--- src/rtl/vga_layer_arbiter.sv ---
// vga_layer_arbiter: per-pixel priority mux of NUM_LAYERS rectangles over a background colour.
// Define VGA_ARB_SHADOW_EN to double-buffer config writes and commit them at frame_start.
module vga_layer_arbiter #(
    parameter int NUM_LAYERS = 4,
    parameter int CW         = 11
) (
    input  logic          TD_CLK,
    input  logic          reset,
    input  logic [CW-1:0] x_cnt,
    input  logic [CW-1:0] y_cnt,
    input  logic          frame_start,
    input  logic          cfg_valid,
    output logic          cfg_ready,
    input  logic [2:0]    cfg_layer,
    input  logic [2:0]    cfg_field,
    input  logic [23:0]   cfg_data,
    output logic [7:0]    rgb_r,
    output logic [7:0]    rgb_g,
    output logic [7:0]    rgb_b,
    output logic          pix_hit,
    output logic [2:0]    hit_layer
);

    typedef logic [NUM_LAYERS-1:0][CW-1:0] coord_tbl_t;
    typedef logic [NUM_LAYERS-1:0][23:0]   colour_tbl_t;

    coord_tbl_t            x0_wr, x1_wr, y0_wr, y1_wr;
    colour_tbl_t           colour_wr;
    logic [NUM_LAYERS-1:0] en_wr;
    logic [23:0]           bg_wr;

    coord_tbl_t            x0_act, x1_act, y0_act, y1_act;
    colour_tbl_t           colour_act;
    logic [NUM_LAYERS-1:0] en_act;
    logic [23:0]           bg_act;

    logic wr_fire;
    logic layer_ok;

    assign wr_fire  = cfg_valid && cfg_ready;
    assign layer_ok = {29'd0, cfg_layer} < 32'(NUM_LAYERS);

    // Writes to a missing layer or to field 6 are handshaken but leave the table alone.
    always_ff @(posedge TD_CLK or negedge reset) begin
        if (!reset) begin
            x0_wr     <= '0;
            x1_wr     <= '0;
            y0_wr     <= '0;
            y1_wr     <= '0;
            colour_wr <= '0;
            en_wr     <= '0;
            bg_wr     <= '0;
        end else if (wr_fire) begin
            if (cfg_field == 3'd7) begin
                bg_wr <= cfg_data;
            end else if (layer_ok) begin
                for (int i = 0; i < NUM_LAYERS; i++) begin
                    if (cfg_layer == 3'(i)) begin
                        case (cfg_field)
                            3'd0:    x0_wr[i]     <= cfg_data[CW-1:0];
                            3'd1:    x1_wr[i]     <= cfg_data[CW-1:0];
                            3'd2:    y0_wr[i]     <= cfg_data[CW-1:0];
                            3'd3:    y1_wr[i]     <= cfg_data[CW-1:0];
                            3'd4:    colour_wr[i] <= cfg_data;
                            3'd5:    en_wr[i]     <= cfg_data[0];
                            default: ;
                        endcase
                    end
                end
            end
        end
    end

`ifdef VGA_ARB_SHADOW_EN
    typedef enum logic [1:0] {
        ACCEPT,
        PENDING,
        COMMIT
    } state_t;

    state_t state, state_next;

    always_ff @(posedge TD_CLK or negedge reset) begin
        if (!reset) begin
            state <= ACCEPT;
        end else begin
            state <= state_next;
        end
    end

    // cfg_ready is 1 in ACCEPT, so cfg_valid alone marks an accepted write there.
    always_comb begin
        state_next = state;
        cfg_ready  = 1'b1;
        case (state)
            ACCEPT:  if (cfg_valid) state_next = PENDING;
            PENDING: if (frame_start) state_next = COMMIT;
            COMMIT: begin
                cfg_ready  = 1'b0;
                state_next = ACCEPT;
            end
            default: state_next = ACCEPT;
        endcase
    end

    // The copy lands at the end of COMMIT so a write taken with the frame_start pulse is included.
    always_ff @(posedge TD_CLK or negedge reset) begin
        if (!reset) begin
            x0_act     <= '0;
            x1_act     <= '0;
            y0_act     <= '0;
            y1_act     <= '0;
            colour_act <= '0;
            en_act     <= '0;
            bg_act     <= '0;
        end else if (state == COMMIT) begin
            x0_act     <= x0_wr;
            x1_act     <= x1_wr;
            y0_act     <= y0_wr;
            y1_act     <= y1_wr;
            colour_act <= colour_wr;
            en_act     <= en_wr;
            bg_act     <= bg_wr;
        end
    end
`else
    logic unused_frame_start;

    assign unused_frame_start = frame_start;
    assign cfg_ready  = 1'b1;
    assign x0_act     = x0_wr;
    assign x1_act     = x1_wr;
    assign y0_act     = y0_wr;
    assign y1_act     = y1_wr;
    assign colour_act = colour_wr;
    assign en_act     = en_wr;
    assign bg_act     = bg_wr;
`endif

    logic [NUM_LAYERS-1:0] hit;
    logic [NUM_LAYERS-1:0] hit_q;

    always_comb begin
        hit = '0;
        for (int i = 0; i < NUM_LAYERS; i++) begin
            hit[i] = en_act[i]
                  && (x_cnt > x0_act[i]) && (x_cnt < x1_act[i])
                  && (y_cnt > y0_act[i]) && (y_cnt < y1_act[i]);
        end
    end

    always_ff @(posedge TD_CLK or negedge reset) begin
        if (!reset) begin
            hit_q <= '0;
        end else begin
            hit_q <= hit;
        end
    end

    logic        win_any;
    logic [2:0]  win_idx;
    logic [23:0] win_colour;

    // Scan from the highest index down so the lowest-index hit is the last one to overwrite.
    always_comb begin
        win_any    = 1'b0;
        win_idx    = 3'd0;
        win_colour = bg_act;
        for (int i = NUM_LAYERS - 1; i >= 0; i--) begin
            if (hit_q[i]) begin
                win_any    = 1'b1;
                win_idx    = 3'(i);
                win_colour = colour_act[i];
            end
        end
    end

    logic [23:0] rgb_q;

    always_ff @(posedge TD_CLK or negedge reset) begin
        if (!reset) begin
            rgb_q     <= '0;
            pix_hit   <= 1'b0;
            hit_layer <= 3'd0;
        end else begin
            rgb_q     <= win_colour;
            pix_hit   <= win_any;
            hit_layer <= win_idx;
        end
    end

    assign rgb_r = rgb_q[7:0];
    assign rgb_g = rgb_q[15:8];
    assign rgb_b = rgb_q[23:16];

endmodule
--- config.mk ---
export PLATFORM = ihp-sg13g2
export DESIGN_NAME = vga_layer_arbiter
export DESIGN_NICKNAME = d
export VERILOG_FILES = /design/src/rtl/vga_layer_arbiter.sv
export SDC_FILE = /design/constraint.sdc
export NUM_CORES = 1
export LEC_CHECK = 0
export BUFFER_PORTS_ARGS = -buffer_cell sg13g2_buf_2
export CORE_MARGIN = 25
export CORE_UTILIZATION = 55
export DETAILED_ROUTE_END_ITERATION = 8
export HOLD_SLACK_MARGIN = 0.08
export PLACE_DENSITY = 0.74
export SLEW_MARGIN = 40
export SYNTH_ARGS = -nofsm -noshare
export SYNTH_HDL_FRONTEND = slang
export SYNTH_SLANG_ARGS = --single-unit
--- constraint.sdc ---
create_clock -name TD_CLK -period 1.7 [get_ports TD_CLK]
set_input_delay 0.34 -clock TD_CLK [delete_from_list [all_inputs] [get_ports TD_CLK]]
set_output_delay 0.34 -clock TD_CLK [all_outputs]
set_load 0.005 [all_outputs]
; ---- Yosys cells after proc, flatten, opt, wreduce, memory -nomap -nowiden
; Cells that the tools add are included.
[classes]
mux = 12
reduce_logical = 43
n_lt_le_gt_ge = 17
n_bitwise = 1
eq_ne = 9
[ops]
columns = operator, n
row1 = $reduce_and 5->1, 24
row2 = $mux 24, 4
row3 = $gt 11x11->1, 8
row4 = $lt 11x11->1, 8
row5 = $logic_and 1x1->1, 16
row6 = $eq 3x2->1 const B, 4
row7 = $eq 3x3->1 const B, 3
row8 = $mux 3, 3
row9 = $eq 3x1->1 const B, 2
row10 = $logic_not 3->1, 2
row11 = $mux 1, 4
row12 = $lt 3x3->1 const B, 1
row13 = $mux 2, 1
row14 = $reduce_and 2->1, 1
row15 = $not 1->1, 1
[totals]
ff_bits = 332
input_bits = 56

; ---- Longest topological paths before layout
; Gate-level depths: netlist of the first run.
[depth]
depth_word = 5
mapped_depth = 10
mapped_depth_nobuf = 7

; ---- Least setup slack after synthesis of the first run
; OpenSTA, ideal clock, no wires.
[synth_timing]
path_kind = input -> register
from = input cfg_field[2]
to = register y0_wr, in the netlist y0_act[1]
setup_slack_ns = 0.274
arrival_time_ns = 1.304
t_required_ns = 1.578
cell_stages = 10
n_path_buf = 4
setup_ns = 0.122
path_cell_list = buf_8 > nand3_1 > and2_2 > nor2b_2 > nor2b_2 > buf_8 > and3_2 > buf_8 > buf_8 > mux2_1
[synth_between]
elab_chain_cells = 3
elab_cells_between_ends = 4
cone_classes = 2 x eq/ne / 1 x bitwise / 1 x reduce/logical
[synth_rtl]
columns = element, line_no
row1 = "start, declared", 15  ; input logic [2:0] cfg_field,
row2 = $eq 3x3->1, 54  ; if (cfg_field == 3'd7) begin
row3 = $not 1->1 (no line), -
row4 = $reduce_and 5->1 (no line) (*), -
row5 = "end signal, assigned by index", 62  ; 3'd2: y0_wr[i] <= cfg_data[CW-1:0];
row6 = "end, declared", 27  ; coord_tbl_t x0_wr, x1_wr, y0_wr, y1_wr;
; Every way passes the cells marked *; elsewhere a longest branch is shown, timed or not.
; A chain may end at the register's enable or synchronous reset.

; ---- Worst setup path in the final report of the first run
[layout_timing]
from = input x_cnt[4]
to = register hit_q[3]
[layout_between]
elab_chain_cells = 5
elab_cells_between_ends = 6
cone_classes = 2 x order compare / 4 x reduce/logical
[layout_rtl]
columns = element, line_no
row1 = "start, declared", 9  ; input logic [CW-1:0] x_cnt,
row2 = $gt 11x11->1, 147  ; && (x_cnt > x0_act[i]) && (x_cnt < x1_act[i])
row3 = $logic_and 1x1->1, 147
row4 = $logic_and 1x1->1 (*), 147
row5 = $logic_and 1x1->1 (*) (2 in a row), 148  ; && (y_cnt > y0_act[i]) && (y_cnt < y1_act[i]);
row6 = named net hit[3], 140  ; logic [NUM_LAYERS-1:0] hit;
row7 = "end signal, assigned", 156  ; hit_q <= hit;
row8 = "end, declared", 141  ; logic [NUM_LAYERS-1:0] hit_q;
; The timed path passes the listed nets; every way through them passes the cells marked *.

==> results of run 1 <==
-- report_power, final --
part | switching, mW | total (mW) | internal [mW]
registers | 0.419 | 12.4 | 11.9
logic | 0.989 | 2.08 | 1.09
clock network | 2.29 | 6.84 | 4.55
total | 3.70 | 21.3 | 17.6
-- flip-flops by register name, indices dropped and copies added, names as in the netlist --
name / count
x0_act: 44
y0_act: 44
y1_act: 44
rgb_q: 24
pix_hit: 1
en_act: 4
bg_act: 24
hit_q: 4
colour_act: 96
hit_layer: 2
x1_act: 44
-- metal layers --
layer   part of all wire [%]  global-route usage, %  routed length (um)  vias up
Metal1                     -                      -                   -     6266
Metal4                   3.9                  0.379                2240        0
Metal2                    51                   21.3               29600     5633
Metal5                     0                      0                   0        -
Metal3                    45                   14.6               26200      279
-- worst max path at each step --
stage	cells after the start	start	end	slack, ns
2_1_floorplan	10	cfg_field[2]	y0_act[1]$_DFFE_PN0P_	0.27
3_3_place_gp	9	x_cnt[4]	hit_q[3]$_DFF_PN0_	0.07
3_5_place_dp	10	y_cnt[3]	hit_q[0]$_DFF_PN0_	0.04
4_1_cts	8	y1_act[1]$_DFFE_PN0P_	hit_q[0]$_DFF_PN0_	0.33
5_1_grt	8	y1_act[1]$_DFFE_PN0P_	hit_q[0]$_DFF_PN0_	0.25
6_report	9	x_cnt[4]	hit_q[3]$_DFF_PN0_	0.33
-- cells in the mapped netlist (4+ instances only) --
master / number / area share, %
o21ai_1: 109 / 3.2
nand2b_1: 99 / 2.9
xor2_1: 14 / 0.65
a221oi_1: 23 / 1.1
buf_4: 30 / 1.4
buf_2: 30 / 0.87
nand3_1: 20 / 0.58
nor2_1: 53 / 1.2
a21oi_1: 92 / 2.7
nor2b_1: 51 / 1.5
nand2_1: 159 / 3.7
inv_1: 62 / 1.1
a21o_1: 5 / 0.20
nor4_1: 19 / 0.66
inv_2: 8 / 0.19
mux2_1: 306 / 18
nand2_2: 5 / 0.17
xnor2_1: 16 / 0.74
dfrbpq_1: 331 / 52
buf_16: 4 / 0.58
nand4_1: 22 / 0.77
and3_1: 8 / 0.33
nand3b_1: 4 / 0.16
and2_1: 5 / 0.15
buf_1: 75 / 1.7
nor3_1: 12 / 0.35
buf_8: 16 / 1.2
a22oi_1: 32 / 1.1
-- per-stage QoR --
| step | setup slack (ns) | std cells |
|---|---|---|
| 5_1_grt | 0.254 | 1843 |
| 2_1_floorplan | 0.274 | 1636 |
| 4_1_cts | 0.325 | 1843 |
| 6_report | 0.329 | 1843 |
| 3_3_place_gp | 0.0662 | 1785 |
| 3_5_place_dp | 0.0384 | 1785 |
-- layout make-up --
class,count,area [um^2],area share (%)
Tie cell,2,14.5,0.0420
Multi-Input combinational cell,1076,12800,36.9
Inverter,72,417,1.21
Timing Repair Buffer,304,2730,7.89
Sequential cell,331,16200,46.9
Clock buffer,58,2430,7.05
-- cell usage in the layout, fill, tap and decap left out, types with 21 or more instances in the layout --
cell	instances
a22oi_1	32
nand2_1	159
nand2b_1	99
buf_2	130
a21oi_1	92
buf_1	150
buf_8	21
buf_16	49
inv_1	62
nor2_1	53
o21ai_1	109
nor2b_1	51
dfrbpq_1	331
nand4_1	22
mux2_1	306
a221oi_1	23
-- logic make-up after synthesis --
group / Yosys count
AOI/OAI and AO/OA: 261
xor gates and xnor gates: 30
muxes: 306
buffers and inverters: 227
other: 2
DFF: 331
and+or+nand+nor: 479
-- worst reg2reg max path, stage by stage, from the launching register on --
cell      delay, ns
dfrbpq_1       0.18
nor2b_1        0.11
a221oi_1       0.09
o21ai_1        0.11
a21oi_1        0.13
o21ai_1        0.18
nor4_1         0.09
buf_2          0.09
nor4_2         0.19
==> impl_metrics.py, run 1 <==
metrics = {
    "clock_network": {
        "cts_max_path_buffers": 3,
        "h-tree-depth": 3,
        "ctsHoldBuffers": 0,
        "cts_root_buf": "buf_8",
        "path_clk_slew_ns": 0.03,
        "cts_resized": 0,
        "cts_buffers": 51,
        "clk_latency_ns": 0.32,
        "cts_tree": "built",
        "post-cts-setup-buffers": 0,
        "clkSinkCount": 331,
    },
    "sta": {
        "fin_skew_ns": 0.0135,
        "min_period_over_period_pct": 80.7,
        "tightest_slew_ns": 0.325,
        "tns_ns": 0,
        "hold_viol": 0,
        "holdWs_ns": 0.248,
        "max_freq_mhz": 729,
        "maxSlewHeadroom_pct": 87.0,
        "period_minus_slack_ns": 1.37,
        "drv_fanout": 0,
        "setup_viol": 0,
        "rsz0062_at_grt": "no",
        "final_max_slew_viol_count": 0,
    },
    "synthesis": {
        "synth_cells": 1636,
        "yosysWarningCount": 1,
        "yosys.area_share.simple_pct": 13.4,
        "synth.avg_cell_area_um2": 19.1,
        "synthDistinctLibCells": 42,
        "netlist_area_mm2": 0.0312,
        "synthFlopType": "dfrbpq_1",
        "synth_xor_xnor_area_share_pct": 1.40,
        "synth-compound-area-share_pct": 8.23,
        "yosys_register_bits": 331,
        "synth_mux_area_share_pct": 17.8,
        "synth_comb_area_leader": "multiplexers",
        "syn_nets": 1692,
        "yosysSeqAreaShare_pct": 52.0,
    },
    "global_route": {
        "grt-ovfl-total": 0,
        "grt_first_pass_wirelength_mm": 89.5,
        "grt_pass1_vias": 12672,
        "grt_max_degree": 9,
        "grt_usage_pct": 8.90,
        "grt_antenna_before_repair": 0,
    },
    "min_path": {
        "worstHoldStart": "cfg_data[16]",
        "whs_endpoint": "colour_act[64]$_DFFE_PN0P_",
        "hold_depth": 2,
        "hold_path.class": "primary input to register",
    },
    "power_and_ir_drop": {
        "p_per_area_mw_per_mm2": 616,
        "p_total_mw": 21.3,
        "p_leak_nw": 1580,
        "ir_drop_mv": 56.5,
    },
    "worst_setup_path": {
        "crit-reg2reg-launch": "y1_act[33]$_DFFE_PN0P_",
        "end_kind": "register",
        "crit_type": "primary input to register",
        "required_ns": 1.85,
        "reg2reg_depth": 8,
        "r2r_slack_ns": 0.36,
        "path_buf_inv": 2,
        "crit_path_start_kind": "primary input",
        "crit_chain": "buf_2 -> buf_2 -> nor2b_1 -> nor4_2 -> nand2b_1 -> nand4_1 -> nand3_1 -> nand4_1 -> nor4_2",
        "critPathMaxStageDelay_ns": 0.20,
        "worstPathArrival_ns": 1.52,
        "critPathTopFamily": "simple AND/OR/NAND/NOR gates",
        "critPathSlowestCell": "nor4_2",
        "worstReg2RegEnd": "hit_q[3]$_DFF_PN0_",
        "cp_max_fo": 8,
    },
    "routing": {
        "drc": 0,
        "vias": 12178,
        "wirelength_mm": 58.1,
        "wl_per_cell_um": 31.5,
        "postRouteAntennaNets": 0,
        "drt_iter0_drc": 824,
        "drt_pass1_iterations": 5,
        "via_per_inst": 6.61,
    },
    "cells_and_area": {
        "final_layout_size_suffix_gt1_share_pct": 13.0,
        "area_growth_pct": 10.7,
        "fin_util_pct": 62.1,
        "design_area_mm2": 0.0346,
        "nets": 1894,
        "diodes": 0,
        "fillers": 2651,
    },
    "run_status": {
        "run_status": "completed",
    },
    "floorplanning": {
        "die-area_mm2": 0.0831,
        "die_x_um": 288,
        "nWellTaps": 0,
        "start_util_pct": 56.1,
        "rows": 62,
        "io_pins": 85,
        "die_h_um": 288,
        "coreArea_mm2": 0.0557,
    },
    "place": {
        "placedInstanceArea_mm2": 0.0321,
        "dp_hpwl_mm": 44.9,
        "place_congestion": 0.507,
        "io_buffers": 81,
    },
    "job": {
        "cap_violations": 0,
    },
}
Note: power is estimated with default switching activity, not from simulation.
==> inputs of run 2 (changes only) <==
- clock period: 1.7 -> 1.4 ns (I/O delays scaled with it)
==> run 2 against run 1 <==
  * Final cell count increased by 6.6%
  * Non-clock buffer count grew 121
  * Final area is 3.8% higher
  * Sequential share of layout area fell by 1.7 points
  * Setup slack lost 0.23 ns
  * Combinational power up 27%
  * Total power is 22% higher
  * Register-to-register slack lost 0.26 ns
  * Highest routed layer is now Metal5
==> impl_metrics.py, run 2 (synthesis gave the netlist of run 1 again) <==
metrics = {
    "run_status": {
        "run_status": "completed",
    },
    "power_and_ir_drop": {
        "p_total_mw": 26.0,
        "p_leak_nw": 1510,
        "p_per_area_mw_per_mm2": 725,
        "ir_drop_mv": 15.8,
    },
    "cells_and_area": {
        "area_growth_pct": 15.0,
        "final_layout_size_suffix_gt1_share_pct": 14.6,
        "diodes": 0,
        "layout.cells.non_filler": 1964,
        "nets": 2015,
        "design_area_mm2": 0.0359,
        "largest_reg_flops": 96,
        "layout_commonest_cell": "dfrbpq_1",
        "final_cell_mix": "dfrbpq_1, mux2_1, buf_1",
        "regMostFlops": "colour_act",
    },
    "sta": {
        "hold_viol": 0,
        "fin_skew_ns": 0.0106,
        "period_minus_slack_ns": 1.30,
        "tightest_slew_ns": 0.350,
        "maxSlewHeadroom_pct": 86.0,
        "min_period_over_period_pct": 92.7,
        "drv_fanout": 0,
        "tns_ns": 0,
        "max_freq_mhz": 770,
        "setup_viol": 0,
        "rsz0062_at_grt": "no",
        "final_max_slew_viol_count": 0,
    },
    "clock_network": {
        "clkSinkCount": 331,
        "cts_tree": "built",
        "cts_root_buf": "buf_8",
        "cts_max_path_buffers": 3,
        "clk_latency_ns": 0.32,
        "cts_buffers": 51,
        "path_clk_slew_ns": 0.03,
        "h-tree-depth": 3,
    },
    "routing": {
        "drt_pass1_iterations": 5,
        "drt_iter0_drc": 625,
        "via_per_inst": 6.52,
        "vias": 12808,
        "wirelength_mm": 60.3,
        "postRouteAntennaNets": 0,
        "drc": 0,
        "wl_per_cell_um": 30.7,
    },
    "global_route": {
        "use_metal3_pct": 15.2,
        "top_usage_layer": "Metal2",
        "grt_pass1_vias": 13163,
        "grt-ovfl-total": 0,
        "use_metal4_pct": 0.394,
        "grt_usage_pct": 9.19,
        "grt_max_degree": 9,
        "grt_antenna_before_repair": 0,
        "grt_util_metal2_pct": 21.9,
        "grt_first_pass_wirelength_mm": 92.4,
    },
    "worst_setup_path": {
        "required_ns": 1.59,
        "crit-reg2reg-launch": "y1_act[33]$_DFFE_PN0P_",
        "worstPathArrival_ns": 1.49,
        "crit_type": "register to register",
        "crit_path_start_kind": "register",
        "cp_max_fo": 2,
        "end_kind": "register",
        "worstSetupStartpoint": "y1_act[33]$_DFFE_PN0P_",
    },
    "place": {
        "io_buffers": 81,
        "dp_hpwl_mm": 46.8,
        "dp.cells": 1906,
        "placedInstanceArea_mm2": 0.0334,
        "place_congestion": 0.510,
    },
    "min_path": {
        "worstHoldStart": "cfg_data[17]",
        "hold_path.class": "primary input to register",
    },
    "floorplanning": {
        "nWellTaps": 0,
        "coreArea_mm2": 0.0557,
        "start_util_pct": 56.1,
        "rows": 62,
        "die_x_um": 288,
        "die-area_mm2": 0.0831,
        "die_h_um": 288,
        "io_pins": 85,
    },
    "job": {
        "cap_violations": 0,
    },
}
-- run 2: cell types whose count changed in the layout (fill, tap and decap cells not counted), sizes merged --
cell	before	now
buf	362	483
-- run 2: cell type report --
type	instances	area, um^2
Fill cell	2577	19800
Sequential cell	331	16200
Multi-Input combinational cell	1076	12800
Timing Repair Buffer	425	4030
Clock buffer	58	2430
Inverter	72	419
Tie cell	2	14.5
-- run 2: timing repair --
action,4_1_cts,5_1_grt
setup endpoints to repair,0,2
setup buffers,0,0
resized for setup,0,3
hold buffers,0,0
-- run 2: metrics by stage --
step | util, % | hold slack (ns) | setup WS [ns]
after floorplan | - | 0.268 | 0.0340
after global placement | 60.0 | 0.282 | -0.0680
after detailed placement | 60.0 | 0.280 | -0.0759
after CTS | 64.4 | 0.146 | 0.110
after global routing | 64.4 | 0.148 | 0.000990
final | 64.4 | 0.183 | 0.102
-- run 2: worst max-delay path: stages (launching register included) --
cell and delay, ns:
dfrbpq_1 0.19, nor2b_1 0.11, a221oi_1 0.10, o21ai_1 0.13, a21oi_1 0.16, o21ai_1 0.19, nor4_1 0.08, buf_2 0.09
nor4_2 0.12
-- run 2: path summary, 6_finish.rpt --
kind	slack, ns	cells after the start	endpoint
worst min-delay path	0.18	2	colour_act[41]$_DFFE_PN0P_
worst min register to register	0.29	2	rgb_q[19]$_DFF_PN0_
worst max-delay path	0.10	8	hit_q[3]$_DFF_PN0_
worst max register to register	0.10	8	hit_q[3]$_DFF_PN0_
max in group asynchronous	0.67	4	colour_act[94]$_DFFE_PN0P_
min in group asynchronous	0.21	1	y1_act[28]$_DFFE_PN0P_
-- run 2: metal layers --
| layer | part of all wire [%] | wire length [um] |
|---|---|---|
| Metal2 | 52 | 31100 |
| Metal5 | 0.071 | 43 |
| Metal4 | 3.6 | 2140 |
| Metal3 | 45 | 27000 |
-- run 2: report_power, final --
| group | total (mW) | internal, mW | switching (mW) |
|---|---|---|---|
| Combinational | 2.65 | 1.41 | 1.25 |
| Sequential | 15.0 | 14.5 | 0.516 |
| Clock | 8.36 | 5.52 | 2.83 |
==> inputs of run 3 (changes only) <==
- PLACE_DENSITY: 0.74 -> unset
- PLACE_DENSITY_LB_ADDON: unset -> 0.05
==> run 3 against run 2 <==
  * Flip-flop and latch count did not move
  * Worst hold slack got worse by 0.0028 ns
  * Utilization grew 0.52 points
  * Die area is the same
  * Largest power group unchanged
  * Highest routed layer unchanged
  * Critical path type unchanged
  * Clock-buffer cell count stayed put
  * Sequential share of layout area is 0.36 points lower
  * Final cell count is 0.25% higher
  * Critical path depth is 1 higher
  * Combinational power about the same
==> impl_metrics.py, run 3 (synthesis gave the netlist of run 1 again) <==
metrics = {
    "run_status": {
        "run_status": "completed",
    },
    "place": {
        "preCtsSetupSlack_ns": -0.149,
        "io_buffers": 81,
        "dp.cells": 1910,
        "place_congestion": 0.495,
        "dp_hpwl_mm": 46.9,
    },
    "floorplanning": {
        "rows": 62,
        "coreArea_mm2": 0.0557,
        "nWellTaps": 0,
        "die-area_mm2": 0.0831,
        "io_pins": 85,
        "die_x_um": 288,
        "start_util_pct": 56.1,
        "die_h_um": 288,
    },
    "min_path": {
        "hold_path.class": "primary input to register",
    },
    "worst_setup_path": {
        "critPathMaxStageDelay_ns": 0.22,
        "critPathCapture": "hit_q[1]$_DFF_PN0_",
        "critPathTopFamily": "simple AND/OR/NAND/NOR gates",
        "end_kind": "register",
        "critPathSlowestCell": "dfrbpq_1",
        "worstReg2RegEnd": "hit_q[1]$_DFF_PN0_",
        "cp.depth": 9,
        "required_ns": 1.61,
        "crit_path_start_kind": "register",
        "crit-reg2reg-launch": "y0_act[21]$_DFFE_PN0P_",
        "crit_type": "register to register",
        "path_buf_inv": 2,
        "r2r_slack_ns": 0.08,
        "crit_chain": "xnor2_1 -> nand4_1 -> buf_2 -> nor4_2 -> nand4_1 -> buf_2 -> nand3_1 -> nor4_2 -> and3_1",
        "reg2reg_depth": 9,
        "cp_max_fo": 4,
        "worstSetupStartpoint": "y0_act[21]$_DFFE_PN0P_",
        "worstPathArrival_ns": 1.53,
    },
    "clock_network": {
        "cts_max_path_buffers": 3,
        "clkSinkCount": 331,
        "cts_tree": "built",
        "clk_latency_ns": 0.33,
        "cts_root_buf": "buf_8",
        "h-tree-depth": 3,
        "cts_buffers": 51,
        "path_clk_slew_ns": 0.03,
    },
    "global_route": {
        "grt_max_degree": 9,
        "grt_antenna_before_repair": 0,
        "grt-ovfl-total": 0,
        "grt_usage_pct": 9.24,
        "grt_first_pass_wirelength_mm": 92.3,
        "grt_pass1_vias": 13311,
    },
    "sta": {
        "max_freq_mhz": 756,
        "final_max_slew_viol_count": 0,
        "drv_fanout": 0,
        "hold_viol": 0,
        "tightest_slew_ns": 0.327,
        "rsz0062_at_grt": "no",
        "fin_skew_ns": 0.0115,
        "setup_viol": 0,
        "worst_slack_ns": 0.0779,
        "min_period_over_period_pct": 94.4,
        "period_minus_slack_ns": 1.32,
        "maxSlewHeadroom_pct": 87.0,
        "tns_ns": 0,
    },
    "cells_and_area": {
        "regMostFlops": "colour_act",
        "diodes": 0,
        "final_layout_size_suffix_gt1_share_pct": 15.8,
        "fin_util_pct": 65.0,
        "largest_reg_flops": 96,
        "seqCellArea_mm2": 0.0162,
        "layout.cells.non_filler": 1969,
        "multi_input_area_mm2": 0.0128,
        "fillers": 2648,
        "layout_commonest_cell": "dfrbpq_1",
        "final_cell_mix": "dfrbpq_1, mux2_1, buf_1",
        "area_growth_pct": 15.9,
        "nets": 2020,
    },
    "power_and_ir_drop": {
        "p_per_area_mw_per_mm2": 719,
        "p_total_mw": 26.0,
        "p_leak_nw": 1480,
        "ir_drop_mv": 13.3,
    },
    "routing": {
        "postRouteAntennaNets": 0,
        "drc": 0,
        "wl_metal4_mm": 1.54,
        "wirelength_mm": 60.0,
        "drt_pass1_iterations": 4,
        "drt_iter0_drc": 619,
        "wl_per_cell_um": 30.5,
        "route.metal3.wl_mm": 28.2,
        "wl_metal2_mm": 30.3,
        "vias": 12554,
        "via_per_inst": 6.38,
    },
    "job": {
        "cap_violations": 0,
    },
}
-- run 3: changes by cell type in the layout (fill, tap and decap cells not counted), moves of 3 or more --
cell | before | now
buf_2 | 145 | 156
buf_1 | 227 | 210
buf_8 | 38 | 48
nor4_2 | 5 | 8
nor4_1 | 17 | 14
-- run 3: worst register-to-register path: stages (launching register included) --
cell and delay [ns]:
dfrbpq_1 0.22, xnor2_1 0.11, nand4_1 0.11, buf_2 0.11, nor4_2 0.15, nand4_1 0.20, buf_2 0.13, nand3_1 0.05
nor4_2 0.05, and3_1 0.08
-- run 3: area by class of cell --
type | count | area share [%]
clock buffer | 58 | 6.73
inverter | 72 | 1.15
multi-input combinational | 1076 | 35.4
sequential | 331 | 44.8
tie | 2 | 0.0401
timing repair buffer | 430 | 11.8
-- run 3: worst min-delay path by stage --
stage	start	end	slack, ns	cells after the start
final	cfg_data[12]	colour_act[36]$_DFFE_PN0P_	0.18	2
after global routing	cfg_data[16]	colour_act[40]$_DFFE_PN0P_	0.14	2
after CTS	cfg_data[16]	colour_act[40]$_DFFE_PN0P_	0.15	2
after detailed placement	colour_act[18]$_DFFE_PN0P_	rgb_q[18]$_DFF_PN0_	0.28	2
after global placement	colour_act[6]$_DFFE_PN0P_	rgb_q[6]$_DFF_PN0_	0.28	2
after floorplan	colour_act[23]$_DFFE_PN0P_	rgb_q[23]$_DFF_PN0_	0.27	2
-- run 3: routing by layer --
| layer | vias to the layer above | part of all wire [%] | GRT usage, % |
|---|---|---|---|
| Metal4 | 4 | 2.6 | 0.182 |
| Metal5 | - | 0.017 | 0 |
| Metal2 | 5760 | 50 | 21.5 |
| Metal1 | 6545 | - | - |
| Metal3 | 245 | 47 | 15.8 |
-- run 3: stage by stage --
step / cell area (um^2) / hold WS (ns)
4_1_cts: 36100 / 0.150
2_1_floorplan: 31200 / 0.268
3_5_place_dp: 33700 / 0.282
6_report: 36200 / 0.180
3_3_place_gp: 33700 / 0.278
5_1_grt: 36200 / 0.144
-- run 3: what timing repair did --
action                                  CTS  global route
resized for setup                         0             5
setup buffers                             0             1
pin swaps                                 2             3
endpoints found under the setup margin    1             3
cloned                                    0             0
hold buffers                              0             0
-- run 3: report_power, final --
part	internal [mW]	switching [mW]	total (mW)
registers	14.5	0.502	15.0
logic	1.43	1.23	2.66
clock network	5.52	2.82	8.34
